This design was run with a modified .lib file in place of the original IHP SG13G2 PDK's. Gate delays, capacitances and power were changed (see the excerpt below), so these are not the results of the original IHP SG13G2. The PDK's .lef, .gds and wire RC files are unchanged.

===== src/rtl/obstacle_pkg.sv =====
`default_nettype none
// ============================================================================
//  Module      : obstacle_pkg
//  Description : Shared types and constants for the Dino Run obstacle field:
//                obstacle type encoding, per-type geometry, spawner states.
//  Revision    : 1.0 - initial release
// ============================================================================
package obstacle_pkg;

    typedef enum logic [1:0] {
        CACTUS    = 2'd0,
        PTER_HIGH = 2'd1,
        PTER_LOW  = 2'd2
    } obs_type_t;

    typedef enum logic [1:0] {
        ST_GAP   = 2'd0,
        ST_DELAY = 2'd1,
        ST_SPAWN = 2'd2
    } spawn_state_t;

    localparam logic [7:0]  c_CACTUS_HEIGHT = 8'd80;
    localparam logic [7:0]  c_CACTUS_WIDTH  = 8'd30;
    localparam logic [7:0]  c_PTER_HEIGHT   = 8'd30;
    localparam logic [7:0]  c_PTER_WIDTH    = 8'd60;
    localparam int unsigned c_CACTUS_V      = 360;
    localparam int unsigned c_PTER_HIGH_V   = 375;
    localparam int unsigned c_PTER_LOW_V    = 405;

    // Reset geometry matches a high pterodactyl parked off-screen.
    localparam int unsigned c_RESET_V       = c_PTER_HIGH_V;
    localparam logic [7:0]  c_RESET_HEIGHT  = c_PTER_HEIGHT;
    localparam logic [7:0]  c_RESET_WIDTH   = c_PTER_WIDTH;

    function automatic obs_type_t type_from_rand(input logic [7:0] r);
        logic [7:0] m;
        m = r % 8'd3;
        return obs_type_t'(m[1:0]);
    endfunction

    function automatic logic [7:0] type_height(input obs_type_t t);
        return (t == CACTUS) ? c_CACTUS_HEIGHT : c_PTER_HEIGHT;
    endfunction

    function automatic logic [7:0] type_width(input obs_type_t t);
        return (t == CACTUS) ? c_CACTUS_WIDTH : c_PTER_WIDTH;
    endfunction

    function automatic int unsigned type_v(input obs_type_t t);
        case (t)
            CACTUS:    return c_CACTUS_V;
            PTER_HIGH: return c_PTER_HIGH_V;
            default:   return c_PTER_LOW_V;
        endcase
    endfunction

endpackage
`default_nettype wire


===== src/rtl/obstacle_field_slot.sv =====
`default_nettype none
// ============================================================================
//  Module      : obstacle_slot
//  Description : One obstacle slot. Holds position and geometry, loads a new
//                obstacle at the right edge, scrolls left on each advance and
//                retires without unsigned underflow.
//  Ports       : clk, rst_n          - clock, async active-low reset
//                i_advance           - frame advance (step & enable)
//                i_load              - spawn into this slot (only while idle)
//                i_load_height/width/v - geometry of the spawned obstacle
//                i_hvel              - current scroll speed
//                o_active/h/v/height/width - registered slot state
//                o_retire            - this slot retires on this advance
//  Revision    : 1.0 - initial release
// ============================================================================
module obstacle_slot
    import obstacle_pkg::*;
#(
    parameter int H_W      = 10,
    parameter int SCREEN_W = 640
) (
    input  logic           clk,
    input  logic           rst_n,
    input  logic           i_advance,
    input  logic           i_load,
    input  logic [7:0]     i_load_height,
    input  logic [7:0]     i_load_width,
    input  logic [H_W-1:0] i_load_v,
    input  logic [5:0]     i_hvel,
    output logic           o_active,
    output logic [H_W-1:0] o_h,
    output logic [H_W-1:0] o_v,
    output logic [7:0]     o_height,
    output logic [7:0]     o_width,
    output logic           o_retire
);

    logic           r_active;
    logic [H_W-1:0] r_h;
    logic [H_W-1:0] r_v;
    logic [7:0]     r_height;
    logic [7:0]     r_width;

    // Retire when the next step would reach or pass x=0, so h never wraps.
    assign o_retire = i_advance & r_active & (r_h <= {{(H_W-6){1'b0}}, i_hvel});

    always_ff @(posedge clk or negedge rst_n) begin
        if (!rst_n) begin
            r_active <= 1'b0;
            r_h      <= H_W'(SCREEN_W + 60);
            r_v      <= H_W'(c_RESET_V);
            r_height <= c_RESET_HEIGHT;
            r_width  <= c_RESET_WIDTH;
        end else if (i_load) begin
            r_active <= 1'b1;
            r_h      <= H_W'(SCREEN_W) + H_W'(i_load_width);
            r_v      <= i_load_v;
            r_height <= i_load_height;
            r_width  <= i_load_width;
        end else if (i_advance && r_active) begin
            if (o_retire) begin
                r_active <= 1'b0;
                r_h      <= H_W'(SCREEN_W) + H_W'(r_width);
            end else begin
                r_h <= r_h - {{(H_W-6){1'b0}}, i_hvel};
            end
        end
    end

    assign o_active = r_active;
    assign o_h      = r_h;
    assign o_v      = r_v;
    assign o_height = r_height;
    assign o_width  = r_width;

endmodule
`default_nettype wire


===== src/rtl/obstacle_field.sv =====
`default_nettype none
// ============================================================================
//  Module      : obstacle_field
//  Description : Multi-slot obstacle manager. A spawner FSM waits for the
//                newest obstacle to clear the spawn gap, waits a random delay,
//                then loads the lowest free slot. Slots scroll left each
//                advance and raise a registered retire pulse when they leave.
//  Ports       : clk, rst_n          - clock, async active-low reset
//                step, enable        - state advances on step & enable
//                rand_num            - free-running random source
//                obstacle_active/h/v/height/width - packed per-slot outputs
//                obstacle_hvel       - shared scroll speed
//                retire_pulse        - one cycle after any slot retired
//  Options     : OBSTACLE_SPEEDUP_EN - speed ramps +1 every SPEEDUP_PERIOD
//                retire events, saturating at MAX_HVEL
//  Revision    : 1.0 - initial release
// ============================================================================
module obstacle_field
    import obstacle_pkg::*;
#(
    parameter int NUM_SLOTS      = 2,
    parameter int H_W            = 10,
    parameter int SCREEN_W       = 640,
    parameter int SPAWN_GAP      = 320,
    parameter int MAX_DELAY      = 20,
    parameter int INIT_HVEL      = 5,
    parameter int MAX_HVEL       = 15,
    parameter int SPEEDUP_PERIOD = 8
) (
    input  logic                     clk,
    input  logic                     rst_n,
    input  logic                     step,
    input  logic                     enable,
    input  logic [7:0]               rand_num,
    output logic [NUM_SLOTS-1:0]     obstacle_active,
    output logic [NUM_SLOTS*H_W-1:0] obstacle_h,
    output logic [NUM_SLOTS*H_W-1:0] obstacle_v,
    output logic [NUM_SLOTS*8-1:0]   obstacle_height,
    output logic [NUM_SLOTS*8-1:0]   obstacle_width,
    output logic [5:0]               obstacle_hvel,
    output logic                     retire_pulse
);

    localparam int c_SLOT_W = (NUM_SLOTS > 1) ? $clog2(NUM_SLOTS) : 1;
    localparam int c_DLY_W  = (MAX_DELAY > 0) ? $clog2(MAX_DELAY + 1) : 1;

    if ((NUM_SLOTS < 1) || (NUM_SLOTS > 8) || (SCREEN_W + 60 >= 2**H_W) ||
        (MAX_HVEL > 63) || (INIT_HVEL > MAX_HVEL) || (SPEEDUP_PERIOD < 1) ||
        (H_W < 6)) begin : g_bad_params
        $error("obstacle_field: illegal parameter combination");
    end

    logic                w_advance;
    spawn_state_t        r_state, w_state_next;
    logic [c_DLY_W-1:0]  r_delay, w_delay_next;
    logic [c_DLY_W-1:0]  r_count, w_count_next;
    logic [c_SLOT_W-1:0] r_last_slot, w_last_next;
    logic [NUM_SLOTS-1:0] w_load;
    logic [NUM_SLOTS-1:0] w_retire;
    logic                w_any_retire;
    logic                w_free_found;
    logic [c_SLOT_W-1:0] w_free_idx;
    logic [H_W-1:0]      w_slot_h [NUM_SLOTS];
    logic [H_W-1:0]      w_h_last;
    int unsigned         w_rand_mod;
    obs_type_t           w_spawn_type;
    logic                r_retire_pulse;
    logic [5:0]          r_hvel;

    assign w_advance    = step & enable;
    assign w_any_retire = |w_retire;
    assign w_spawn_type = type_from_rand(rand_num);
    assign w_rand_mod   = 32'(rand_num) % (MAX_DELAY + 1);
    assign w_h_last     = w_slot_h[r_last_slot];

    // ------------------------------------------------------------------
    // Slot array
    // ------------------------------------------------------------------
    for (genvar i = 0; i < NUM_SLOTS; i++) begin : g_slot
        obstacle_slot #(
            .H_W      (H_W),
            .SCREEN_W (SCREEN_W)
        ) u_slot (
            .clk           (clk),
            .rst_n         (rst_n),
            .i_advance     (w_advance),
            .i_load        (w_load[i]),
            .i_load_height (type_height(w_spawn_type)),
            .i_load_width  (type_width(w_spawn_type)),
            .i_load_v      (H_W'(type_v(w_spawn_type))),
            .i_hvel        (r_hvel),
            .o_active      (obstacle_active[i]),
            .o_h           (obstacle_h[i*H_W +: H_W]),
            .o_v           (obstacle_v[i*H_W +: H_W]),
            .o_height      (obstacle_height[i*8 +: 8]),
            .o_width       (obstacle_width[i*8 +: 8]),
            .o_retire      (w_retire[i])
        );
        assign w_slot_h[i] = obstacle_h[i*H_W +: H_W];
    end

    // Lowest-index idle slot, judged on registered state: a slot retiring
    // on this advance only becomes spawnable on the next one.
    always_comb begin
        w_free_found = 1'b0;
        w_free_idx   = '0;
        for (int i = NUM_SLOTS - 1; i >= 0; i--) begin
            if (!obstacle_active[i]) begin
                w_free_found = 1'b1;
                w_free_idx   = c_SLOT_W'(i);
            end
        end
    end

    // ------------------------------------------------------------------
    // Spawner FSM
    // ------------------------------------------------------------------
    always_ff @(posedge clk or negedge rst_n) begin
        if (!rst_n) begin
            r_state     <= ST_GAP;
            r_delay     <= '0;
            r_count     <= '0;
            r_last_slot <= '0;
        end else begin
            r_state     <= w_state_next;
            r_delay     <= w_delay_next;
            r_count     <= w_count_next;
            r_last_slot <= w_last_next;
        end
    end

    always_comb begin
        w_state_next = r_state;
        w_delay_next = r_delay;
        w_count_next = r_count;
        w_last_next  = r_last_slot;
        w_load       = '0;
        if (w_advance) begin
            case (r_state)
                ST_GAP: begin
                    if (!(|obstacle_active) || (w_h_last <= H_W'(SPAWN_GAP))) begin
                        w_delay_next = c_DLY_W'(w_rand_mod);
                        w_count_next = '0;
                        w_state_next = ST_DELAY;
                    end
                end
                ST_DELAY: begin
                    if (r_count == r_delay) begin
                        w_state_next = ST_SPAWN;
                    end else begin
                        w_count_next = r_count + c_DLY_W'(1);
                    end
                end
                ST_SPAWN: begin
                    // With every slot busy the FSM simply waits here.
                    if (w_free_found) begin
                        w_load[w_free_idx] = 1'b1;
                        w_last_next        = w_free_idx;
                        w_state_next       = ST_GAP;
                    end
                end
                default: w_state_next = ST_GAP;
            endcase
        end
    end

    // ------------------------------------------------------------------
    // Retire pulse and scroll speed
    // ------------------------------------------------------------------
    always_ff @(posedge clk or negedge rst_n) begin
        if (!rst_n) begin
            r_retire_pulse <= 1'b0;
        end else begin
            r_retire_pulse <= w_any_retire;
        end
    end

`ifdef OBSTACLE_SPEEDUP_EN
    localparam int c_RCNT_W = (SPEEDUP_PERIOD > 1) ? $clog2(SPEEDUP_PERIOD) : 1;
    logic [c_RCNT_W-1:0] r_retire_cnt;

    // Simultaneous retirements count as a single event.
    always_ff @(posedge clk or negedge rst_n) begin
        if (!rst_n) begin
            r_retire_cnt <= '0;
            r_hvel       <= 6'(INIT_HVEL);
        end else if (w_any_retire) begin
            if (r_retire_cnt == c_RCNT_W'(SPEEDUP_PERIOD - 1)) begin
                r_retire_cnt <= '0;
                if (r_hvel < 6'(MAX_HVEL)) begin
                    r_hvel <= r_hvel + 6'd1;
                end
            end else begin
                r_retire_cnt <= r_retire_cnt + c_RCNT_W'(1);
            end
        end
    end
`else
    assign r_hvel = 6'(INIT_HVEL);
`endif

    assign obstacle_hvel = r_hvel;
    assign retire_pulse  = r_retire_pulse;

endmodule
`default_nettype wire


===== config.mk =====
export PLATFORM = ihp-sg13g2
export DESIGN_NAME = obstacle_field
export DESIGN_NICKNAME = d
export VERILOG_FILES = /design/src/rtl/obstacle_pkg.sv /design/src/rtl/obstacle_field_slot.sv /design/src/rtl/obstacle_field.sv
export SDC_FILE = /design/constraint.sdc
export NUM_CORES = 1
export LEC_CHECK = 0
export BUFFER_PORTS_ARGS = -buffer_cell sg13g2_buf_2
export CAP_MARGIN = 20
export CORE_MARGIN = 24
export CORE_UTILIZATION = 51
export CTS_BUF_LIST = sg13g2_buf_16
export CTS_CLUSTER_SIZE = 7
export DETAILED_ROUTE_END_ITERATION = 8
export GPL_TIMING_DRIVEN = 0
export HOLD_SLACK_MARGIN = 0.15
export LIB_FILES = /design/modified/sg13g2_stdcell_typ_1p20V_25C.lib
export PLACE_DENSITY = 0.86
export SLEW_MARGIN = 30
export SYNTH_ARGS = -nofsm -noshare
export SYNTH_HDL_FRONTEND = slang
export SYNTH_SLANG_ARGS = --single-unit

===== constraint.sdc =====
create_clock -name clk -period 1.45 [get_ports clk]
set_input_delay 0.0725 -clock clk [delete_from_list [all_inputs] [get_ports clk]]
set_output_delay 0.0725 -clock clk [all_outputs]
set_load 0.02 [all_outputs]

===== ihp-sg13g2_excerpts/config.mk =====
# Some lines of ihp-sg13g2/config.mk
# The design's config.mk overrides what is set with ?=.
export DONT_USE_CELLS += \
sg13g2_lgcp_1 \
sg13g2_sighold \
sg13g2_slgcp_1 \
sg13g2_dfrbp_2
export IO_PLACER_V ?= Metal2
export IO_PLACER_H ?= Metal3
export MIN_ROUTING_LAYER    ?= Metal2
export MAX_ROUTING_LAYER    ?= Metal5

===== ihp-sg13g2_excerpts/tech.lef =====
# Some lines of ihp-sg13g2/lef/sg13g2_tech.lef
LAYER Metal1
  TYPE ROUTING ;
  DIRECTION HORIZONTAL ;
  PITCH 0.42 ;
  WIDTH 0.16 ;
END Metal1
LAYER Metal2
  TYPE ROUTING ;
  DIRECTION VERTICAL ;
  PITCH 0.48 ;
  WIDTH 0.20 ;
END Metal2
LAYER Metal3
  TYPE ROUTING ;
  DIRECTION HORIZONTAL ;
  PITCH 0.42 ;
  WIDTH 0.20 ;
END Metal3
LAYER Metal4
  TYPE ROUTING ;
  DIRECTION VERTICAL ;
  PITCH 0.48 ;
  WIDTH 0.20 ;
END Metal4
LAYER Metal5
  TYPE ROUTING ;
  DIRECTION HORIZONTAL ;
  PITCH 0.42 ;
  WIDTH 0.20 ;
END Metal5
# Some lines of ihp-sg13g2/lef/sg13g2_stdcell.lef
SITE CoreSite
  CLASS CORE ;
  SIZE 0.48 BY 3.78 ;
END CoreSite

===== ihp-sg13g2_excerpts/setRC.tcl =====
# Some lines of ihp-sg13g2/setRC.tcl
# kohm/um and pF/um, for estimates until the routed wires are extracted.
set_layer_rc -layer Metal2 -resistance 2.53519E-03 -capacitance 1.69121E-04
set_layer_rc -layer Metal3 -resistance 1.54329E-03 -capacitance 1.82832E-04
set_layer_rc -layer Metal4 -resistance 6.31424E-04 -capacitance 1.66454E-04
set_layer_rc -layer Metal5 -resistance 6.84051E-04 -capacitance 8.57431E-05
set_wire_rc -signal -resistance 2.07259E-03 -capacitance 1.73072E-04
set_wire_rc -clock -resistance 2.48603E-03 -capacitance 1.44812E-04

===== ihp-sg13g2_excerpts/modified/cells.lib =====
/* Modified .lib (not the original IHP SG13G2 values) */
/* An excerpt, not the whole library; the values are the modified ones that the flow read. Cells:
   for some kinds of gate, the type with the most instances after synthesis of run 1. Some cells of
   the worst setup path after layout of run 1 are included. Delay tables are given for some arcs of
   that path, cut to the rows and columns near its slews and loads. Where several tables fit an
   arc's edges, the slowest sets its delay; tables that set no delay on this path are left out. The
   other tables are samples, cut to their first index points. Everything else is left out. */
/* /design/modified/sg13g2_stdcell_typ_1p20V_25C.lib (modified) */
library (sg13g2_stdcell_typ_1p20V_25C) {
  delay_model : table_lookup;
  capacitive_load_unit (1,pf);
  leakage_power_unit : "1pW";
  time_unit : "1ns";
  voltage_unit : "1V";
  nom_voltage : 1.2;
  power_lut_template (POWER_7x7ds1) {
    variable_1 : input_transition_time;
    variable_2 : total_output_net_capacitance;
  }
  lu_table_template (TIMING_DELAY_7x7ds1) {
    variable_1 : input_net_transition;
    variable_2 : total_output_net_capacitance;
  }
  power_lut_template (passive_POWER_7x1ds1) {
    variable_1 : input_transition_time;
  }
  cell (sg13g2_a21o_1) {
    area : 12.7008;
    pin (X) {
      direction : "output";
      function : "((A1*A2)+B1)";
      max_capacitance : 0.3;
      timing () {
        related_pin : "A1";
        timing_sense : positive_unate;
        timing_type : combinational;
        when : "!B1";
        cell_fall (TIMING_DELAY_7x7ds1) {
          index_1 ("0.0186, 0.0966, 0.174");
          index_2 ("0.001, 0.0234, 0.039");
          values ( \
            "0.0708641, 0.119866, 0.147362", \
            "0.0938738, 0.143397, 0.171029", \
            "0.109342, 0.160222, 0.188064" \
          );
        }
      }
    }
    pin (A1) {
      direction : "input";
      capacitance : 0.00296216;
      rise_capacitance : 0.00295388;
      fall_capacitance : 0.00297046;
    }
    pin (A2) {
      direction : "input";
      capacitance : 0.00306;
      rise_capacitance : 0.00310802;
      fall_capacitance : 0.00301198;
    }
    pin (B1) {
      direction : "input";
      capacitance : 0.00286848;
      rise_capacitance : 0.0029386;
      fall_capacitance : 0.00279837;
    }
  }
  cell (sg13g2_a21oi_1) {
    area : 9.072;
    cell_leakage_power : 147.675;
    pin (Y) {
      direction : "output";
      function : "!((A1*A2)+B1)";
      max_capacitance : 0.3;
    }
    pin (A1) {
      direction : "input";
      capacitance : 0.00328517;
      rise_capacitance : 0.00325465;
      fall_capacitance : 0.00331569;
    }
    pin (A2) {
      direction : "input";
      capacitance : 0.00332394;
      rise_capacitance : 0.00337444;
      fall_capacitance : 0.00327344;
    }
    pin (B1) {
      direction : "input";
      capacitance : 0.00313734;
      rise_capacitance : 0.00321419;
      fall_capacitance : 0.00306049;
    }
  }
  cell (sg13g2_a221oi_1) {
    area : 14.5152;
    pin (Y) {
      direction : "output";
      function : "!((A1*A2)+(B1*B2)+C1)";
      max_capacitance : 0.3;
      timing () {
        related_pin : "A1";
        timing_sense : negative_unate;
        timing_type : combinational;
        when : "(A2 * B1 * !B2 * !C1)";
        cell_rise (TIMING_DELAY_7x7ds1) {
          index_1 ("0.0186, 0.0966, 0.174");
          index_2 ("0.001, 0.0234");
          values ( \
            "0.0822283, 0.23666", \
            "0.104055, 0.260106", \
            "0.119204, 0.27778" \
          );
        }
      }
      timing () {
        related_pin : "B2";
        timing_sense : negative_unate;
        timing_type : combinational;
        when : "(A1 * !A2 * B1 * !C1)";
        cell_rise (TIMING_DELAY_7x7ds1) {
          index_1 ("0.0966, 0.174, 0.3294");
          index_2 ("0.001, 0.0234");
          values ( \
            "0.104926, 0.259944", \
            "0.121267, 0.280543", \
            "0.146345, 0.320312" \
          );
        }
      }
    }
    pin (A1) {
      direction : "input";
      capacitance : 0.00323354;
      rise_capacitance : 0.00320596;
      fall_capacitance : 0.00326112;
    }
    pin (A2) {
      direction : "input";
      capacitance : 0.00327269;
      rise_capacitance : 0.00332533;
      fall_capacitance : 0.00322007;
    }
    pin (B1) {
      direction : "input";
      capacitance : 0.00318774;
      rise_capacitance : 0.00317867;
      fall_capacitance : 0.00319681;
    }
    pin (B2) {
      direction : "input";
      capacitance : 0.00329244;
      rise_capacitance : 0.00336292;
      fall_capacitance : 0.00322197;
    }
    pin (C1) {
      direction : "input";
      capacitance : 0.00311293;
      rise_capacitance : 0.00319737;
      fall_capacitance : 0.00302849;
    }
  }
  cell (sg13g2_and2_1) {
    area : 9.072;
    cell_leakage_power : 242.194;
    pin (X) {
      direction : "output";
      function : "(A*B)";
      max_capacitance : 0.3;
      timing () {
        related_pin : "A";
        timing_sense : positive_unate;
        timing_type : combinational;
        cell_rise (TIMING_DELAY_7x7ds1) {
          index_1 ("0.0186, 0.0966, 0.174");
          index_2 ("0.001, 0.0234, 0.039");
          values ( \
            "0.0503861, 0.102662, 0.135877", \
            "0.0748503, 0.127866, 0.161023", \
            "0.0909044, 0.144548, 0.177876" \
          );
        }
      }
    }
    pin (A) {
      direction : "input";
      capacitance : 0.00261884;
      rise_capacitance : 0.0026207;
      fall_capacitance : 0.00261696;
    }
    pin (B) {
      direction : "input";
      capacitance : 0.0026122;
      rise_capacitance : 0.00266718;
      fall_capacitance : 0.00255722;
    }
  }
  cell (sg13g2_buf_1) {
    area : 7.2576;
    cell_leakage_power : 125.761;
    pin (X) {
      direction : "output";
      function : "A";
      max_capacitance : 0.3;
      timing () {
        related_pin : "A";
        timing_sense : positive_unate;
        timing_type : combinational;
        cell_fall (TIMING_DELAY_7x7ds1) {
          index_1 ("0.0186, 0.0966");
          index_2 ("0.001, 0.0234");
          values ( \
            "0.0432126, 0.0884706", \
            "0.0700947, 0.116552" \
          );
        }
      }
      internal_power () {
        related_pin : "A";
        rise_power (POWER_7x7ds1) {
          index_1 ("0.0186, 0.0966");
          index_2 ("0.001, 0.0234, 0.039");
          values ( \
            "0.00582871, 0.00624691, 0.00623617", \
            "0.00555191, 0.00589469, 0.00597303" \
          );
        }
      }
    }
    pin (A) {
      direction : "input";
      capacitance : 0.00201442;
      rise_capacitance : 0.00204053;
      fall_capacitance : 0.0019883;
    }
  }
  cell (sg13g2_dfrbpq_1) {
    area : 48.9888;
    cell_leakage_power : 714.722;
    pin (Q) {
      direction : "output";
      function : "IQ";
      max_capacitance : 0.3;
      timing () {
        related_pin : "CLK";
        timing_sense : non_unate;
        timing_type : rising_edge;
        cell_rise (TIMING_DELAY_7x7ds1) {
          index_1 ("0.0186, 0.0966, 0.174");
          index_2 ("0.001, 0.0234, 0.039");
          values ( \
            "0.167254, 0.237065, 0.283413", \
            "0.207455, 0.277881, 0.324353", \
            "0.234921, 0.305218, 0.351678" \
          );
        }
      }
    }
    pin (CLK) {
      direction : "input";
      capacitance : 0.00279738;
      rise_capacitance : 0.00299904;
      fall_capacitance : 0.0025621;
      internal_power () {
        rise_power (passive_POWER_7x1ds1) {
          index_1 ("0.0186, 0.0966");
          values ( \
            "0.0109363, 0.0105539" \
          );
        }
      }
    }
    pin (D) {
      direction : "input";
      capacitance : 0.00143382;
      rise_capacitance : 0.00142363;
      fall_capacitance : 0.00144402;
    }
    pin (RESET_B) {
      direction : "input";
      capacitance : 0.00513753;
      rise_capacitance : 0.00514756;
      fall_capacitance : 0.00512916;
    }
    ff (IQ,IQN) {
      clear : "RESET_B'";
      clocked_on : "CLK";
      next_state : "D";
    }
  }
  cell (sg13g2_inv_1) {
    area : 5.4432;
    cell_leakage_power : 108.366;
    pin (Y) {
      direction : "output";
      function : "!(A)";
      max_capacitance : 0.3;
      timing () {
        related_pin : "A";
        timing_sense : negative_unate;
        timing_type : combinational;
        cell_rise (TIMING_DELAY_7x7ds1) {
          index_1 ("0.0186, 0.0966, 0.174");
          index_2 ("0.001, 0.0234");
          values ( \
            "0.0213873, 0.0882928", \
            "0.0414267, 0.132474", \
            "0.0514377, 0.167471" \
          );
        }
      }
    }
    pin (A) {
      direction : "input";
      capacitance : 0.00275275;
      rise_capacitance : 0.00280243;
      fall_capacitance : 0.00270308;
    }
  }
  cell (sg13g2_mux2_1) {
    area : 18.144;
    cell_leakage_power : 463.117;
    pin (X) {
      direction : "output";
      function : "(!S*A0)+(S*A1)";
      max_capacitance : 0.3;
      timing () {
        related_pin : "S";
        timing_sense : positive_unate;
        timing_type : combinational;
        when : "(!A0 * A1)";
        cell_fall (TIMING_DELAY_7x7ds1) {
          index_1 ("0.0186, 0.0966");
          index_2 ("0.001, 0.0234");
          values ( \
            "0.135289, 0.217629", \
            "0.1734, 0.256025" \
          );
        }
      }
    }
    pin (A0) {
      direction : "input";
      capacitance : 0.00250249;
      rise_capacitance : 0.00254071;
      fall_capacitance : 0.00246427;
    }
    pin (A1) {
      direction : "input";
      capacitance : 0.00259615;
      rise_capacitance : 0.00263421;
      fall_capacitance : 0.00255809;
    }
    pin (S) {
      direction : "input";
      capacitance : 0.00454528;
      rise_capacitance : 0.00458693;
      fall_capacitance : 0.00450363;
    }
  }
  cell (sg13g2_nand2_1) {
    area : 7.2576;
    cell_leakage_power : 91.8075;
    pin (Y) {
      direction : "output";
      function : "!(A*B)";
      max_capacitance : 0.3;
    }
    pin (A) {
      direction : "input";
      capacitance : 0.00349198;
      rise_capacitance : 0.00354244;
      fall_capacitance : 0.00344151;
    }
    pin (B) {
      direction : "input";
      capacitance : 0.00360353;
      rise_capacitance : 0.0037462;
      fall_capacitance : 0.00346084;
    }
  }
  cell (sg13g2_nand3_1) {
    area : 9.072;
    pin (Y) {
      direction : "output";
      function : "!(A*B*C)";
      max_capacitance : 0.3;
      timing () {
        related_pin : "A";
        timing_sense : negative_unate;
        timing_type : combinational;
        cell_rise (TIMING_DELAY_7x7ds1) {
          index_1 ("0.0186, 0.0966");
          index_2 ("0.001, 0.0234, 0.039");
          values ( \
            "0.0281805, 0.0983259, 0.145889", \
            "0.0542236, 0.145605, 0.194697" \
          );
        }
      }
    }
    pin (A) {
      direction : "input";
      capacitance : 0.00348452;
      rise_capacitance : 0.00352805;
      fall_capacitance : 0.003441;
    }
    pin (B) {
      direction : "input";
      capacitance : 0.00364148;
      rise_capacitance : 0.00376904;
      fall_capacitance : 0.00351392;
    }
    pin (C) {
      direction : "input";
      capacitance : 0.0036048;
      rise_capacitance : 0.0037513;
      fall_capacitance : 0.00345829;
    }
  }
  cell (sg13g2_nor2_1) {
    area : 7.2576;
    cell_leakage_power : 136.824;
    pin (Y) {
      direction : "output";
      function : "!(A+B)";
      max_capacitance : 0.3;
    }
    pin (A) {
      direction : "input";
      capacitance : 0.00301027;
      rise_capacitance : 0.00298206;
      fall_capacitance : 0.00303849;
    }
    pin (B) {
      direction : "input";
      capacitance : 0.00288987;
      rise_capacitance : 0.00296284;
      fall_capacitance : 0.00281689;
    }
  }
  cell (sg13g2_nor2_2) {
    area : 10.8864;
    pin (Y) {
      direction : "output";
      function : "!(A+B)";
      max_capacitance : 0.3;
      timing () {
        related_pin : "B";
        timing_sense : negative_unate;
        timing_type : combinational;
        cell_fall (TIMING_DELAY_7x7ds1) {
          index_1 ("0.0966, 0.174");
          index_2 ("0.001, 0.0234");
          values ( \
            "0.042883, 0.0966253", \
            "0.0539258, 0.125279" \
          );
        }
      }
    }
    pin (A) {
      direction : "input";
      capacitance : 0.00574529;
      rise_capacitance : 0.00570002;
      fall_capacitance : 0.00579055;
    }
    pin (B) {
      direction : "input";
      capacitance : 0.00554828;
      rise_capacitance : 0.00569361;
      fall_capacitance : 0.00540293;
    }
  }
  cell (sg13g2_o21ai_1) {
    area : 9.072;
    cell_leakage_power : 227.952;
    pin (Y) {
      direction : "output";
      function : "!((A1+A2)*B1)";
      max_capacitance : 0.3;
      timing () {
        related_pin : "A1";
        timing_sense : negative_unate;
        timing_type : combinational;
        cell_rise (TIMING_DELAY_7x7ds1) {
          index_1 ("0.0186, 0.0966");
          index_2 ("0.001, 0.0234");
          values ( \
            "0.046789, 0.156539", \
            "0.0667438, 0.179222" \
          );
        }
      }
      internal_power () {
        related_pin : "B1";
        rise_power (POWER_7x7ds1) {
          index_1 ("0.0186, 0.0966");
          index_2 ("0.001, 0.0234, 0.039");
          values ( \
            "0.00117378, 0.00152972, 0.00152444", \
            "0.00106748, 0.00136613, 0.00139314" \
          );
        }
      }
    }
    pin (A1) {
      direction : "input";
      capacitance : 0.00394471;
      rise_capacitance : 0.00405309;
      fall_capacitance : 0.00383634;
    }
    pin (A2) {
      direction : "input";
      capacitance : 0.0039085;
      rise_capacitance : 0.00412722;
      fall_capacitance : 0.00368978;
    }
    pin (B1) {
      direction : "input";
      capacitance : 0.00375527;
      rise_capacitance : 0.00386056;
      fall_capacitance : 0.00364998;
    }
  }
  cell (sg13g2_or2_1) {
    area : 9.072;
    cell_leakage_power : 126.385;
    pin (X) {
      direction : "output";
      function : "(A+B)";
      max_capacitance : 0.3;
      timing () {
        related_pin : "A";
        timing_sense : positive_unate;
        timing_type : combinational;
        cell_rise (TIMING_DELAY_7x7ds1) {
          index_1 ("0.0186, 0.0966, 0.174");
          index_2 ("0.001, 0.0234, 0.039");
          values ( \
            "0.071022, 0.15415, 0.208875", \
            "0.117848, 0.201635, 0.256428", \
            "0.148046, 0.232929, 0.287669" \
          );
        }
      }
    }
    pin (A) {
      direction : "input";
      capacitance : 0.00219719;
      rise_capacitance : 0.00218878;
      fall_capacitance : 0.00220559;
    }
    pin (B) {
      direction : "input";
      capacitance : 0.00204444;
      rise_capacitance : 0.00209057;
      fall_capacitance : 0.00199829;
    }
  }
  cell (sg13g2_tiehi) {
    area : 7.2576;
    cell_leakage_power : 88.2605;
    pin (L_HI) {
      direction : "output";
      function : "1";
    }
  }
  cell (sg13g2_xnor2_1) {
    area : 14.5152;
    cell_leakage_power : 340.842;
    pin (Y) {
      direction : "output";
      function : "!(A^B)";
      max_capacitance : 0.3;
      timing () {
        related_pin : "A";
        timing_sense : non_unate;
        timing_type : combinational;
        cell_rise (TIMING_DELAY_7x7ds1) {
          index_1 ("0.0186, 0.0966");
          index_2 ("0.001, 0.0234");
          values ( \
            "0.0435169, 0.149132", \
            "0.0655502, 0.174866" \
          );
        }
      }
    }
    pin (A) {
      direction : "input";
      capacitance : 0.00567801;
      rise_capacitance : 0.00571153;
      fall_capacitance : 0.00564449;
    }
    pin (B) {
      direction : "input";
      capacitance : 0.00513919;
      rise_capacitance : 0.00516071;
      fall_capacitance : 0.00511768;
    }
  }
}

The following results are with the modified .lib, not the original.
[Use of the excerpt's cells after synthesis of run 1]
Cells by type
  buf_1: number 67, area 486.3 um^2
  nor2_1: number 47, area 341.1 um^2
  dfrbpq_1: number 46, area 2253.5 um^2
  o21ai_1: number 41, area 372.0 um^2
  a21oi_1: number 38, area 344.7 um^2
  nand2_1: number 37, area 268.5 um^2
  inv_1: number 35, area 190.5 um^2
  xnor2_1: number 22, area 319.3 um^2
  and2_1: number 17, area 154.2 um^2
  nand3_1: number 13, area 117.9 um^2
  mux2_1: number 11, area 199.6 um^2
  a21o_1: number 11, area 139.7 um^2
  a221oi_1: number 6, area 87.1 um^2
  or2_1: number 6, area 54.4 um^2
  nor2_2: number 1, area 10.9 um^2
  tiehi: number 1, area 7.3 um^2
  types not in the excerpt (23): number 107, area 1325.9 um^2
  total: number 506, area 6672.9 um^2

[Cell delays on the worst setup path of the routed design of run 1]
Extracted parasitics: loads include the wires, and delays are computed at the effective capacitance, not at the whole load.
Launch
  kind: input -> register
  arrival at the input port: 0.0725 ns
Arc by arc
  buf_16: arc A -> X, edges fall -> fall, wire delay to the input 0.0002 ns, slew at the input 0.0004 ns, fanout 2, output load 0.0209 pF, arc delay 0.0476 ns, output arrival 0.1203 ns
  buf_16: arc A -> X, edges fall -> fall, wire delay to the input 0.0003 ns, slew at the input 0.0158 ns, fanout 3, output load 0.0271 pF, arc delay 0.0544 ns, output arrival 0.1749 ns
  buf_16: arc A -> X, edges fall -> fall, wire delay to the input 0.0005 ns, slew at the input 0.0171 ns, fanout 3, output load 0.0310 pF, arc delay 0.0555 ns, output arrival 0.2309 ns
  buf_1: arc A -> X, edges fall -> fall, wire delay to the input 0.0005 ns, slew at the input 0.0177 ns, fanout 1, output load 0.0046 pF, arc delay 0.0500 ns, output arrival 0.2815 ns
  a21o_1: arc A1 -> X, edges fall -> fall, wire delay to the input 0.0000 ns, slew at the input 0.0195 ns, fanout 2, output load 0.0113 pF, arc delay 0.0936 ns, output arrival 0.3752 ns
  a221oi_1: arc A1 -> Y, edges fall -> rise, wire delay to the input 0.0001 ns, slew at the input 0.0391 ns, fanout 2, output load 0.0090 pF, arc delay 0.1433 ns, output arrival 0.5186 ns
  a21o_2: arc B1 -> X, edges rise -> rise, wire delay to the input 0.0001 ns, slew at the input 0.1350 ns, fanout 3, output load 0.0173 pF, arc delay 0.1009 ns, output arrival 0.6196 ns
  nand4_1: arc A -> Y, edges rise -> fall, wire delay to the input 0.0003 ns, slew at the input 0.0405 ns, fanout 1, output load 0.0057 pF, arc delay 0.1126 ns, output arrival 0.7324 ns
  buf_2: arc A -> X, edges fall -> fall, wire delay to the input 0.0001 ns, slew at the input 0.1091 ns, fanout 2, output load 0.0118 pF, arc delay 0.0951 ns, output arrival 0.8276 ns
  nand3_1: arc A -> Y, edges fall -> rise, wire delay to the input 0.0001 ns, slew at the input 0.0270 ns, fanout 2, output load 0.0144 pF, arc delay 0.0742 ns, output arrival 0.9020 ns
  nand4_1: arc B -> Y, edges rise -> fall, wire delay to the input 0.0001 ns, slew at the input 0.0918 ns, fanout 2, output load 0.0099 pF, arc delay 0.1852 ns, output arrival 1.0873 ns
  a221oi_1: arc B2 -> Y, edges fall -> rise, wire delay to the input 0.0001 ns, slew at the input 0.1606 ns, fanout 2, output load 0.0103 pF, arc delay 0.1843 ns, output arrival 1.2717 ns
  nor2_2: arc B -> Y, edges rise -> fall, wire delay to the input 0.0001 ns, slew at the input 0.1514 ns, fanout 2, output load 0.0083 pF, arc delay 0.0721 ns, output arrival 1.3440 ns
  mux2_1: arc S -> X, edges fall -> fall, wire delay to the input 0.0001 ns, slew at the input 0.0483 ns, fanout 1, output load 0.0040 pF, arc delay 0.1607 ns, output arrival 1.5047 ns
  mux2_1: arc A0 -> X, edges fall -> fall, wire delay to the input 0.0000 ns, slew at the input 0.0471 ns, fanout 1, output load 0.0027 pF, arc delay 0.1429 ns, output arrival 1.6476 ns
At the end point
  data arrival time: 1.6476 ns
  required time: 1.4421 ns
  setup slack: -0.2055 ns

The following results are with the modified .lib, not the original.
==> results.txt, run 1 <==
Summed over all nets, wire length on Metal4 after detailed routing comes to around 2.3 mm. The checks that failed: setup timing. The pre-CTS setup slack is -0.564 ns. The number of antenna violations at the first check in global routing is 0.

The sequential-to-total area share from yosys stat came out at 0.338. The number of top-level design ports came out at 93. In the final design database the tool counted ~740 nets. Max-cap violations in this run came to 0. The number of max-slew violations in the final report is 0.

After layout, the minimum clock period comes to around 1.7 ns. Routability-driven placement finished with a final weighted congestion of around 0.57. The H-tree was split into 3 levels.

The synthesized netlist cell count is roughly 510. The cell area that synthesis handed to floorplanning was 6670 sq um. The worst endpoint data arrival time is roughly 1.7 ns. The floorplan step set the die height to ~160 um. The final core area utilization is 0.762. 0 antenna diodes ended up in the layout. The top cell type's share of synthesized area came out at 0.338.

The reg2reg setup slack is -0.07 ns. The final period utilization is 1.14. The critical path class is in -> reg.

dfrbpq_1 takes more of the synthesized area than any other cell. The run finished, with violations left. The count of antenna-violating nets left after detailed routing is 0. The total half-perimeter wirelength after legalization and detailed placement is ~12 mm. The tap cell count is 0. The actual transition at the worst max-transition pin came out at roughly 0.3 ns. The fraction of layout instances using a drive strength above 1 came out at 0.253. Each instance of the synthesized netlist takes up on average ~13 sq um. The final clock skew came out at 0.00632 ns.

The number of hold-repair buffers added at the cts stage came out at 0. The total setup violations reported at the end of the flow is 17. For this run the aggregate overflow at the end of global routing stands at 0. The sum of negative setup slack is -1.91 ns. The iteration-0 DRC count of the detailed router came out at 546.

The wire length the detailed router placed on Metal2 is just over 10 mm. The total power per unit cell area is 705 nW/um^2. The synthesized design contains 46 register bits. The tightest min-delay check is of the in -> reg type. Across every metal layer, demand over resource in global routing totals 0.0845. The maximum clock rate is between 600 and 700 MHz. The worst setup path is captured at a flip-flop. The max-fanout violation count is 0. Setup repair after global routing could not meet its margin everywhere. The horizontal die dimension is 162 um. The worst setup path is launched from an input port. The number of global-route vias before repair came to 3886. The netlist uses 39 different library cells. The Metal3 routed wirelength is around 7.2 mm. The count of endpoints failing hold in the final timing report came out at 0. The final wirelength came out at around 20 mm. The largest fanout on the critical path came out at 3.

The via-per-instance ratio is 6.30. The clock-pin slew on the worst setup and hold paths is 0.02 ns. The overall die area is about 26000 sq um.

Measured against its own limit, the worst slew margin works out to 0.878. After synthesis, the cell types taking the most area are dfrbpq_1 (34%), buf_1 (7.3%), o21ai_1 (5.6%). For this run, the detailed router's first-pass iteration total came to 4. The worst voltage drop across the vdd grid came out at around 0.017 V. The clock tree from TritonCTS is built. The number of core rows is 29. Buffers inserted during clock tree synthesis total 9. The setup slack after layout came out at -0.206 ns. The later pin in the worst-skew pair is clocked with a latency of 0.13 ns.

The number of fillers in the final layout came out at around 500. The required time at the endpoint of the critical path came out at 1.44 ns. After detailed routing, the average wire length per cell comes to between 20 and 30 um.

The count of clock tree sinks came out at between 40 and 50. The wire length of the first global-routing pass is between 20 and 30 mm. The number of DRC violations after detailed routing is 0. The final route contains around 4600 vias. In this run the tool buffered the top-level ports with 56 buffer cells.

The static leakage is approximately 400 nW. The initial cell density of the core came out at 0.533. The yosys synthesis warning count came out at 1. The maximum number of pins on one net before global-route repair is 9.

The maximum clock insertion buffer count came out at 2. The region available for standard cell placement spans 12500 sq um. In this run the clock root is driven by a buf_16.

The layout overhead on the synthesized area is 43.0%.
## stage by stage
step | hold WS (ns) | total power [mW] | area (sq um) | cells
2_1_floorplan | 0.176 | 4.04 | 6930 | 534
3_3_place_gp | 0.284 | 4.71 | 7430 | 590
3_5_place_dp | 0.292 | 4.84 | 7620 | 615
4_1_cts | 0.212 | 6.35 | 8860 | 677
5_1_grt | 0.242 | 7.05 | 9540 | 726
6_report | 0.231 | 6.73 | 9540 | 726
## critical path, stage by stage
cell and delay, ns:
buf_16 0.05, buf_16 0.05, buf_16 0.06, buf_1 0.05
a21o_1 0.09, a221oi_1 0.14, a21o_2 0.10, nand4_1 0.11
buf_2 0.10, nand3_1 0.07, nand4_1 0.19, a221oi_1 0.18
nor2_2 0.07, mux2_1 0.16, mux2_1 0.14
## state kept, by name (all words and copies together), names as in the netlist
| register | flops |
|---|---|
| g_slot.u_slot.o_height | 2 |
| r_delay | 5 |
| r_count | 5 |
| g_slot.u_slot.o_v | 7 |
| g_slot.u_slot.o_width | 1 |
| retire_pulse | 1 |
| g_slot.u_slot.o_active | 2 |
| r_state | 2 |
| r_last_slot | 1 |
| g_slot.u_slot.o_h | 20 |
## what timing repair did
item	4_1_cts	5_1_grt
resized for setup	65	56
setup buffers	58	54
pin swaps	42	39
gates cloned	0	0
endpoints found under the setup margin	35	36
## kinds of logic after synthesis
kind of cell / after synthesis / share of synthesized area
and+or+nand+nor: 190 / 0.252
xor gates and xnor gates: 26 / 0.0566
AOI/OAI and AO/OA: 109 / 0.163
other: 2 / 0.00218
buffers and inverters: 121 / 0.156
muxes: 12 / 0.0329
DFF: 46 / 0.338
## power breakdown
part,switching [mW],internal (mW),total (mW)
combinational,1.66,1.10,2.76
clock,0.394,0.923,1.32
sequential,0.259,2.39,2.65
total,2.31,4.41,6.73
## final timing paths
kind | start | end | depth (start not counted)
max | rand_num[5] | r_delay[2] | 15
min | rand_num[0] | r_delay[0] | 4
max reg2reg | g_slot[0].u_slot.o_h[5] | r_delay[3] | 12
min reg2reg | r_delay[0] | r_delay[0] | 2
max in group asynchronous | rst_n | g_slot[1].u_slot.o_h[6] | 4
min in group asynchronous | rst_n | g_slot[1].u_slot.o_h[8] | 3
## layout by cell type (no fill, tap or decap), drive strengths merged, types with 13 or more instances in the layout
cell    count
o21ai      41
nand3      13
tielo      18
nor2       48
buf       274
inv        39
and2       17
dfrbpq     46
xnor2      22
nor3       18
nand2      38
a21oi      38
## layer usage
metal / GRT usage / part of all wire / up-vias
Metal5: 0 / 0.0014 / -
Metal4: 0.0113 / 0.12 / 8
Metal3: 0.113 / 0.37 / 387
Metal2: 0.229 / 0.51 / 2087
Metal1: - / - / 2093
## cells in the mapped netlist (all sizes together)
master and count:
tiehi 1, and2 17, dfrbpq 46, nand3 13
and3 4, a221oi 6, nor4 4, buf 84
inv 37, nand2 38, a22oi 12, xnor2 22
nand3b 3, or4 4, and4 1, nand4 9
tielo 1, mux2 12, nand2b 8, or3 5
nor2b 11, a21o 12, nor2 48, xor2 4
nor3 18, a21oi 38, o21ai 41, or2 7
## area by class of cell
type | count | area (sq um) | share of cell area
Sequential cell | 46 | 2260 | 0.237
Clock buffer | 9 | 408 | 0.0428
Inverter | 37 | 209 | 0.0219
Clock inverter | 2 | 10.9 | 0.00114
Tie cell | 30 | 218 | 0.0228
Buffer | 81 | 924 | 0.0968
Multi-Input combinational cell | 337 | 3610 | 0.378
Timing Repair Buffer | 184 | 1900 | 0.199
No activity file was read; power rests on OpenSTA's default activity.
==> run 2, diff against run 1 <==
ABC_CLOCK_PERIOD_IN_PS = 1450   (was unset)
REMOVE_ABC_BUFFERS = 1   (was unset)
The following results are with the modified .lib, not the original.
==> run 2 against run 1 <==
Compared with the run above: the run still ends with setup timing unresolved; first-iteration DRC count is 34% lower; setup slack better by 0.010 ns; via count is 11% lower; utilization is 7.5 points lower; sequential power is 2% higher; sequential share of layout area is 2.5 points higher; final cell count is 9.4% lower; wire length is 15% lower.
==> results.txt, run 2 (synthesis gave the netlist of run 1 again) <==
The worst endpoint data arrival time is 1.64 ns. After clock tree synthesis, the clock-pin slew on the worst setup and hold paths is 0.02 ns. For this block, the initial DRC count from the detailed router was 363. The total power per unit cell area is 727 nW/um^2. The H-tree generated during clock tree synthesis spans 3 levels.

After detailed routing, the total wire length is 16.6 mm. The sum of negative setup slack came out at -0.714 ns. The number of max-slew violations in the final report came out at 0.

CTS placed an instance of buf_16 at the clock tree root. The number of flip-flops in the largest register is 20. The final route contains roughly 4100 vias. The number of antenna violations at the first check in global routing came out at 0.

Max-cap violations in this run came to 0. Leaving out fill and tap cells, the most frequent cells in the layout are buf_1 (104), buf_2 (74), dfrbpq_1 (44). For this run, design rule violations remaining after detail routing come to 0. The fraction of layout instances using a drive strength above 1 is 0.234. The delay contributed by the slowest stage of the critical path came out at about 0.17 ns.

Setup repair after global routing could not meet its margin everywhere. The flow ran to the end, but the final reports show violations. The count of endpoints failing hold in the final timing report came out at 0. The total area inside the core boundary comes to 12500 sq um.

The wire-length estimate of the detail-placed layout is between 10 and 15 mm. Summed over all cells, the static leakage comes to ~460 nW. The maximum clock rate is roughly 610 MHz. TritonCTS built the clock tree.

The via-per-instance ratio came out at between 6 and 7. The required time at the endpoint of the critical path came out at 1.44 ns. The number of core rows came out at 29. The tap cell count is 0. The count of antenna-violating nets left after detailed routing came out at 0. In this run the tightest slew margin relative to its limit is 0.881. The total of buffers placed on input and output ports is just over 60. In the post-route analysis, the smallest setup slack over all paths is -0.196 ns.

The net count reported at finish came out at 670. Dividing the detail-routed wire length by the instance count gives 25.2 um. Leaving out fill and tap cells, the most frequent cell in the layout is buf_1. At the pin with the least slew margin, the transition time is between 0.2 and 0.3 ns.

The count of clock tree sinks came out at 46. The placer congestion estimate is 0.536. For this configuration, the core starts out at a cell density of 0.533.

The layout overhead on the synthesized area is 28.8%. The horizontal die dimension came out at around 160 um. Dividing the final minimum period by the clock period gives 1.13.

The largest fanout on the critical path came out at 6. The number of search-and-repair iterations in the first detailed-routing pass came out at 5. The max-fanout violation count is 0. The overall die height is roughly 160 um. The cell with the largest stage delay on the worst path is mux2_1.

Walking the worst path, the cells encountered are buf_4 -> buf_8 -> or2_1 -> a22oi_1 -> nand2b_1 -> buf_1 -> nand4_1 -> nand2b_1 -> buf_1 -> buf_1 -> and4_1 -> o21ai_1 -> nand2_1 -> mux2_1 -> o21ai_1. The number of instances in the placed design came out at about 550. The worst-case IR drop observed on VDD is between 0.015 and 0.02 V.

Entering global routing, the biggest net connects 9 pins. The worst hold path belongs to the class in -> reg. The worst hold margin came out at 0.275 ns. The checks that failed: setup timing. The TritonCTS buffer count came out at 9. 0 antenna diodes ended up in the layout. The number of non-filler instances in the completed layout came out at around 660.

The worst setup path is of the in -> reg kind. The total setup violations reported at the end of the flow is 5. The total track usage came out at 0.0794.

The number of global-route vias before repair is 3582. The minimum clock period after layout came out at roughly 1.6 ns. The final clock skew is 0.00351 ns.

Among cell families on the critical path, the largest total delay comes from simple AND/OR/NAND/NOR gates. The maximum clock insertion buffer count came out at 2. After global routing the overflow that remains totals 0. The floorplan step defined a die boundary enclosing 26400 sq um. The kind of end point of the critical path is a flip-flop. The number of top-level design ports came out at a little over 90. The total buffers and inverters traversed by the critical path is 5. Clock latency on the worst-skew pair, taken at its later pin, is between 0.1 and 0.15 ns. The first global-routing pass estimated 24.1 mm of wire. In this design, the critical path's most frequently occurring cell is buf_1.

The worst setup path is launched from an input port.
==> run 2: cell count changes in the layout (fill, tap and decap cells not counted), moves of 3 or more <==
cell,delta
buf_1,-52
buf_16,-7
buf_8,-7
dfrbpq_1,+3
dfrbpq_2,-3
nor2_1,+4
nor2_2,-4
==> run 2: per-layer routing <==
layer | share of wire | global-route usage | vias up | wire (um)
Metal1 | - | - | 1956 | -
Metal2 | 0.54 | 0.227 | 1824 | 8970
Metal3 | 0.36 | 0.101 | 280 | 6050
Metal4 | 0.094 | 0.00533 | 5 | 1570
Metal5 | 0.0010 | 0 | - | 17
==> run 2: repair_timing <==
| action | in CTS | in global routing |
|---|---|---|
| setup buffers | 74 | 37 |
| setup endpoints to repair | 36 | 31 |
| hold buffers | 0 | 0 |
| pin swaps | 42 | 40 |
| hold endpoints to repair | 0 | 0 |
| gates resized for setup | 54 | 40 |
==> run 2: tightest hold or removal path, delay by kind of cell <==
family	cells	cell delay, ns
AND/OR/NAND/NOR	1	0.13
buffers and inverters	1	0.05
AO/OA/AOI/OAI	2	0.11
==> run 2: area by class of cell <==
type	instances	area, sq um
Clock buffer	9	408
Clock inverter	2	10.9
Fill cell	566	3930
Inverter	37	210
Multi-Input combinational cell	337	3550
Sequential cell	46	2260
Tie cell	30	218
Timing Repair Buffer	197	1940
==> run 2: where the power goes <==
group / switching, mW / total [mW] / internal [mW]
sequential: 0.326 / 2.71 / 2.39
combinational: 1.38 / 2.25 / 0.871
clock: 0.367 / 1.29 / 0.923
==> run 2: final timing paths <==
check | from | endpoint | slack (ns) | cells past startpoint
setup / recovery | rand_num[2] | r_delay[4] | -0.20 | 15
setup reg to reg | g_slot[0].u_slot.o_h[4] | r_delay[1] | -0.02 | 9
min in group asynchronous | rst_n | retire_pulse | 0.35 | 3
max in group asynchronous | rst_n | r_count[0] | 0.80 | 4
hold / removal | step | r_state[1] | 0.28 | 4
hold reg to reg | g_slot[1].u_slot.o_v[7] | g_slot[1].u_slot.o_v[7] | 0.30 | 2
==> run 2: metrics by stage <==
stage | cell area [sq um] | utilization | worst slack [ns] | power [mW]
floorplan | 6040 | - | -0.0591 | 3.82
global placement | 6610 | 0.528 | -0.357 | 4.50
detailed placement | 6860 | 0.548 | -0.540 | 4.63
CTS | 8160 | 0.651 | -0.0151 | 6.11
global route | 8600 | 0.686 | -0.268 | 6.57
finish | 8600 | 0.686 | -0.196 | 6.25
==> run 3, diff against run 2 <==
--- a/config.mk
+++ b/config.mk
@@ -9,5 +9,4 @@
 export BUFFER_PORTS_ARGS = -buffer_cell sg13g2_buf_2
 export CAP_MARGIN = 20
-export CORE_MARGIN = 24
 export CORE_UTILIZATION = 51
 export CTS_BUF_LIST = sg13g2_buf_16
@@ -15,5 +14,4 @@
 export DETAILED_ROUTE_END_ITERATION = 8
 export GPL_TIMING_DRIVEN = 0
-export HOLD_SLACK_MARGIN = 0.15
 export LIB_FILES = /design/modified/sg13g2_stdcell_typ_1p20V_25C.lib
 export PLACE_DENSITY = 0.86
==> constraint.sdc (replaced) <==
create_clock -name clk -period 1.45 [get_ports clk]
set_input_delay 0.0725 -clock clk [delete_from_list [all_inputs] [get_ports clk]]
set_output_delay 0.0725 -clock clk [all_outputs]
set_load 0.01 [all_outputs]
The following results are with the modified .lib, not the original.
==> run 3 against run 2 <==
Compared with the run above: the flow still finishes with violations (setup timing); combinational power down 11%; largest cell class unchanged; clock-buffer cell count unchanged; cell area up 0.49%; clock skew about the same; sequential share of layout area down 0.17 points; via count down 2.9%; non-clock buffer count down 15; setup slack better by 0.073 ns; clock power about the same; sequential power about the same.
==> results.txt, run 3 (synthesis gave the netlist of run 1 again) <==
The number of antenna violations at the first check in global routing is 0. The wire length of the first global-routing pass is between 20 and 25 mm. The final clock skew came out at between 0.003 and 0.004 ns.

The number of fillers in the final layout came out at between 500 and 600. The minimum clock period after layout is roughly 1.6 ns. The overall die area is 22300 sq um. At the pin with the least slew margin, the transition time is roughly 0.28 ns. In this run, post-CTS hold repair placed 0 buffers. Wire segments on Metal3 add up to 6.14 mm in the final route. In the routed design, unresolved DRC markers number 0. The CTS H-tree depth came out at 3.

The worst voltage drop across the vdd grid came out at roughly 0.0097 V. Buffers placed on the I/O ports in this run total 62. The max-fanout violation count came to 0. The critical path is of the in -> reg type. The remaining global-route overflow came out at 0. The initial cell density of the core came out at 0.535. Setup repair after global routing could not meet its margin everywhere.

Counting along the longest clock path gives a buffer depth of 2. The area inside the core boundary is about 12000 sq um. The horizontal die dimension came out at between 100 and 150 um. The pre-CTS setup slack is -0.554 ns.

The layout overhead on the synthesized area came out at 29.4%. The max-slew headroom at the worst pin is 0.887. The clock tree from TritonCTS is built. The run finished, with violations left. The max-capacitance violation count came out at 0. The checks that failed: setup timing. The tap cell count came out at 0. The overall die height came out at 149 um. The number of flip-flops in the largest register is 20.

STA puts the critical path data arrival time at about 1.6 ns. The top cell types in the final layout, fill and taps aside, are buf_1 (85), buf_2 (77), dfrbpq_1 (46). Clock-pin slew was measured on the worst setup and hold paths at about 0.020 ns. The average wire per standard cell is 24.3 um. In the final routing, the length of wire on Metal2 measures slightly above 8 mm. For this run, the top clock speed supported by timing is ~640 MHz. The count of endpoints failing hold in the final timing report came to 0. The via-per-instance ratio is 6.14. Including well taps, the total number of placed cells is ~550. The number of search-and-repair iterations in the first detailed-routing pass is 5. The final wirelength came out at 15.6 mm. The fraction of layout instances using a drive strength above 1 came out at 0.241. Measured on the finished design, the core utilization comes to 0.693. The required time at the endpoint of the critical path is 1.44 ns. The number of non-filler instances in the completed layout is 643. In this run the worst path has a maximum fanout of 6. After detailed routing, the Metal4 layer carries ~1.2 mm of wire. The most common cell after layout, fill and taps aside is buf_1. The sum of negative setup slack is -0.245 ns. The number of inserted diodes is 0. In the global route stage, overall resource usage came out at 0.0866. The total power per unit cell area came out at 694 nW/um^2. The number of core rows came out at 29. The total number of vias is between 3000 and 4000. The number of max-slew violations in the final report is 0. The TritonCTS buffer count is 9. In this run, the number of DRC markers left after iteration 0 of detailed routing was 329. Entering global routing, the biggest net connects 9 pins. The count of clock tree sinks is 46.

The count of antenna-violating nets left after detailed routing is 0. Setup slack on the critical path of the routed design comes to -0.122 ns. The static leakage came out at 449 nW. The placer congestion estimate came out at ~0.56. The final period utilization came out at 1.08.

The number of global-route vias before repair is between 3000 and 4000. The kind of end point of the critical path is a flip-flop. The total setup violations reported at the end of the flow came out at 4. Clock latency on the worst-skew pair, taken at its later pin, is 0.12 ns. The total half-perimeter wirelength after legalization and detailed placement is between 10 and 15 mm. The clock tree root buffer cell is buf_16. The net count reported at finish came out at 655. The worst setup path is launched from an input port. The type of the worst min-delay path is in -> reg.

In this run the count of I/O pins placed on the die edge is 93.
## run 3: cell count changes in the layout (fill, tap and decap cells not counted), moves of 2 or more
cell      before  now
dfrbpq_2       2    0
buf_2         74   77
a21oi_1       30   32
nand2b_2       0    2
buf_4          7    4
dfrbpq_1      44   46
nand2b_1       8    6
buf_1        104   85
buf_16        15   20
a21oi_2        8    6
## run 3: worst max-delay path, cell delays in order
cell and delay, ns:
buf_16 0.05, buf_16 0.05, buf_1 0.06, buf_1 0.07
nand2b_1 0.08, o21ai_1 0.09, a22oi_1 0.09, buf_2 0.08
a21oi_1 0.05, or4_1 0.13, nand4_1 0.15, a221oi_1 0.18
nor2_2 0.09, mux2_1 0.17, mux2_1 0.14
## run 3: path summary, 6_finish.rpt
check / start / slack, ns / cells past startpoint / endpoint
setup / recovery: rand_num[4] / -0.12 / 15 / r_delay[2]
hold / removal: step / 0.27 / 4 / r_state[1]
setup reg to reg: g_slot[0].u_slot.o_h[1] / 0.02 / 9 / r_delay[2]
hold reg to reg: g_slot[1].u_slot.o_v[7] / 0.29 / 2 / g_slot[1].u_slot.o_v[7]
max in group asynchronous: rst_n / 0.88 / 3 / g_slot[0].u_slot.o_h[9]
min in group asynchronous: rst_n / 0.32 / 2 / g_slot[1].u_slot.o_width[1]
## run 3: area by class of cell
| class | count | area, sq um | area share |
|---|---|---|---|
| tie | 30 | 218 | 0.0252 |
| clock inverter | 2 | 10.9 | 0.00126 |
| sequential | 46 | 2250 | 0.261 |
| multi-input combinational | 337 | 3550 | 0.410 |
| timing repair buffer | 182 | 1990 | 0.230 |
| clock buffer | 9 | 408 | 0.0473 |
| inverter | 37 | 212 | 0.0246 |
## run 3: where the power goes
| group | switching, mW | internal (mW) | total [mW] |
|---|---|---|---|
| Combinational | 1.14 | 0.862 | 2.00 |
| Sequential | 0.325 | 2.38 | 2.70 |
| Clock | 0.370 | 0.923 | 1.29 |
| Total | 1.83 | 4.17 | 6.00 |
## run 3: metal layers
layer   vias up  GRT usage  part of all wire
Metal1     1923          -                 -
Metal2     1781      0.235              0.53
Metal3      243      0.121              0.39
Metal4        2    0.00412             0.078
Metal5        -          0           0.00045
## run 3: what timing repair did
item,CTS,global route
pin swaps,39,48
setup endpoints to repair,38,33
setup buffers,54,42
gates resized for setup,61,45
## run 3: stage by stage
| step | instance area (sq um) | power [mW] | hold slack [ns] |
|---|---|---|---|
| final | 8640 | 6.00 | 0.272 |
| after global routing | 8640 | 6.30 | 0.289 |
| after CTS | 8070 | 5.85 | 0.258 |
| after detailed placement | 6850 | 4.40 | 0.288 |
| after global placement | 6610 | 4.27 | 0.292 |
| after floorplan | 6040 | 3.61 | 0.176 |
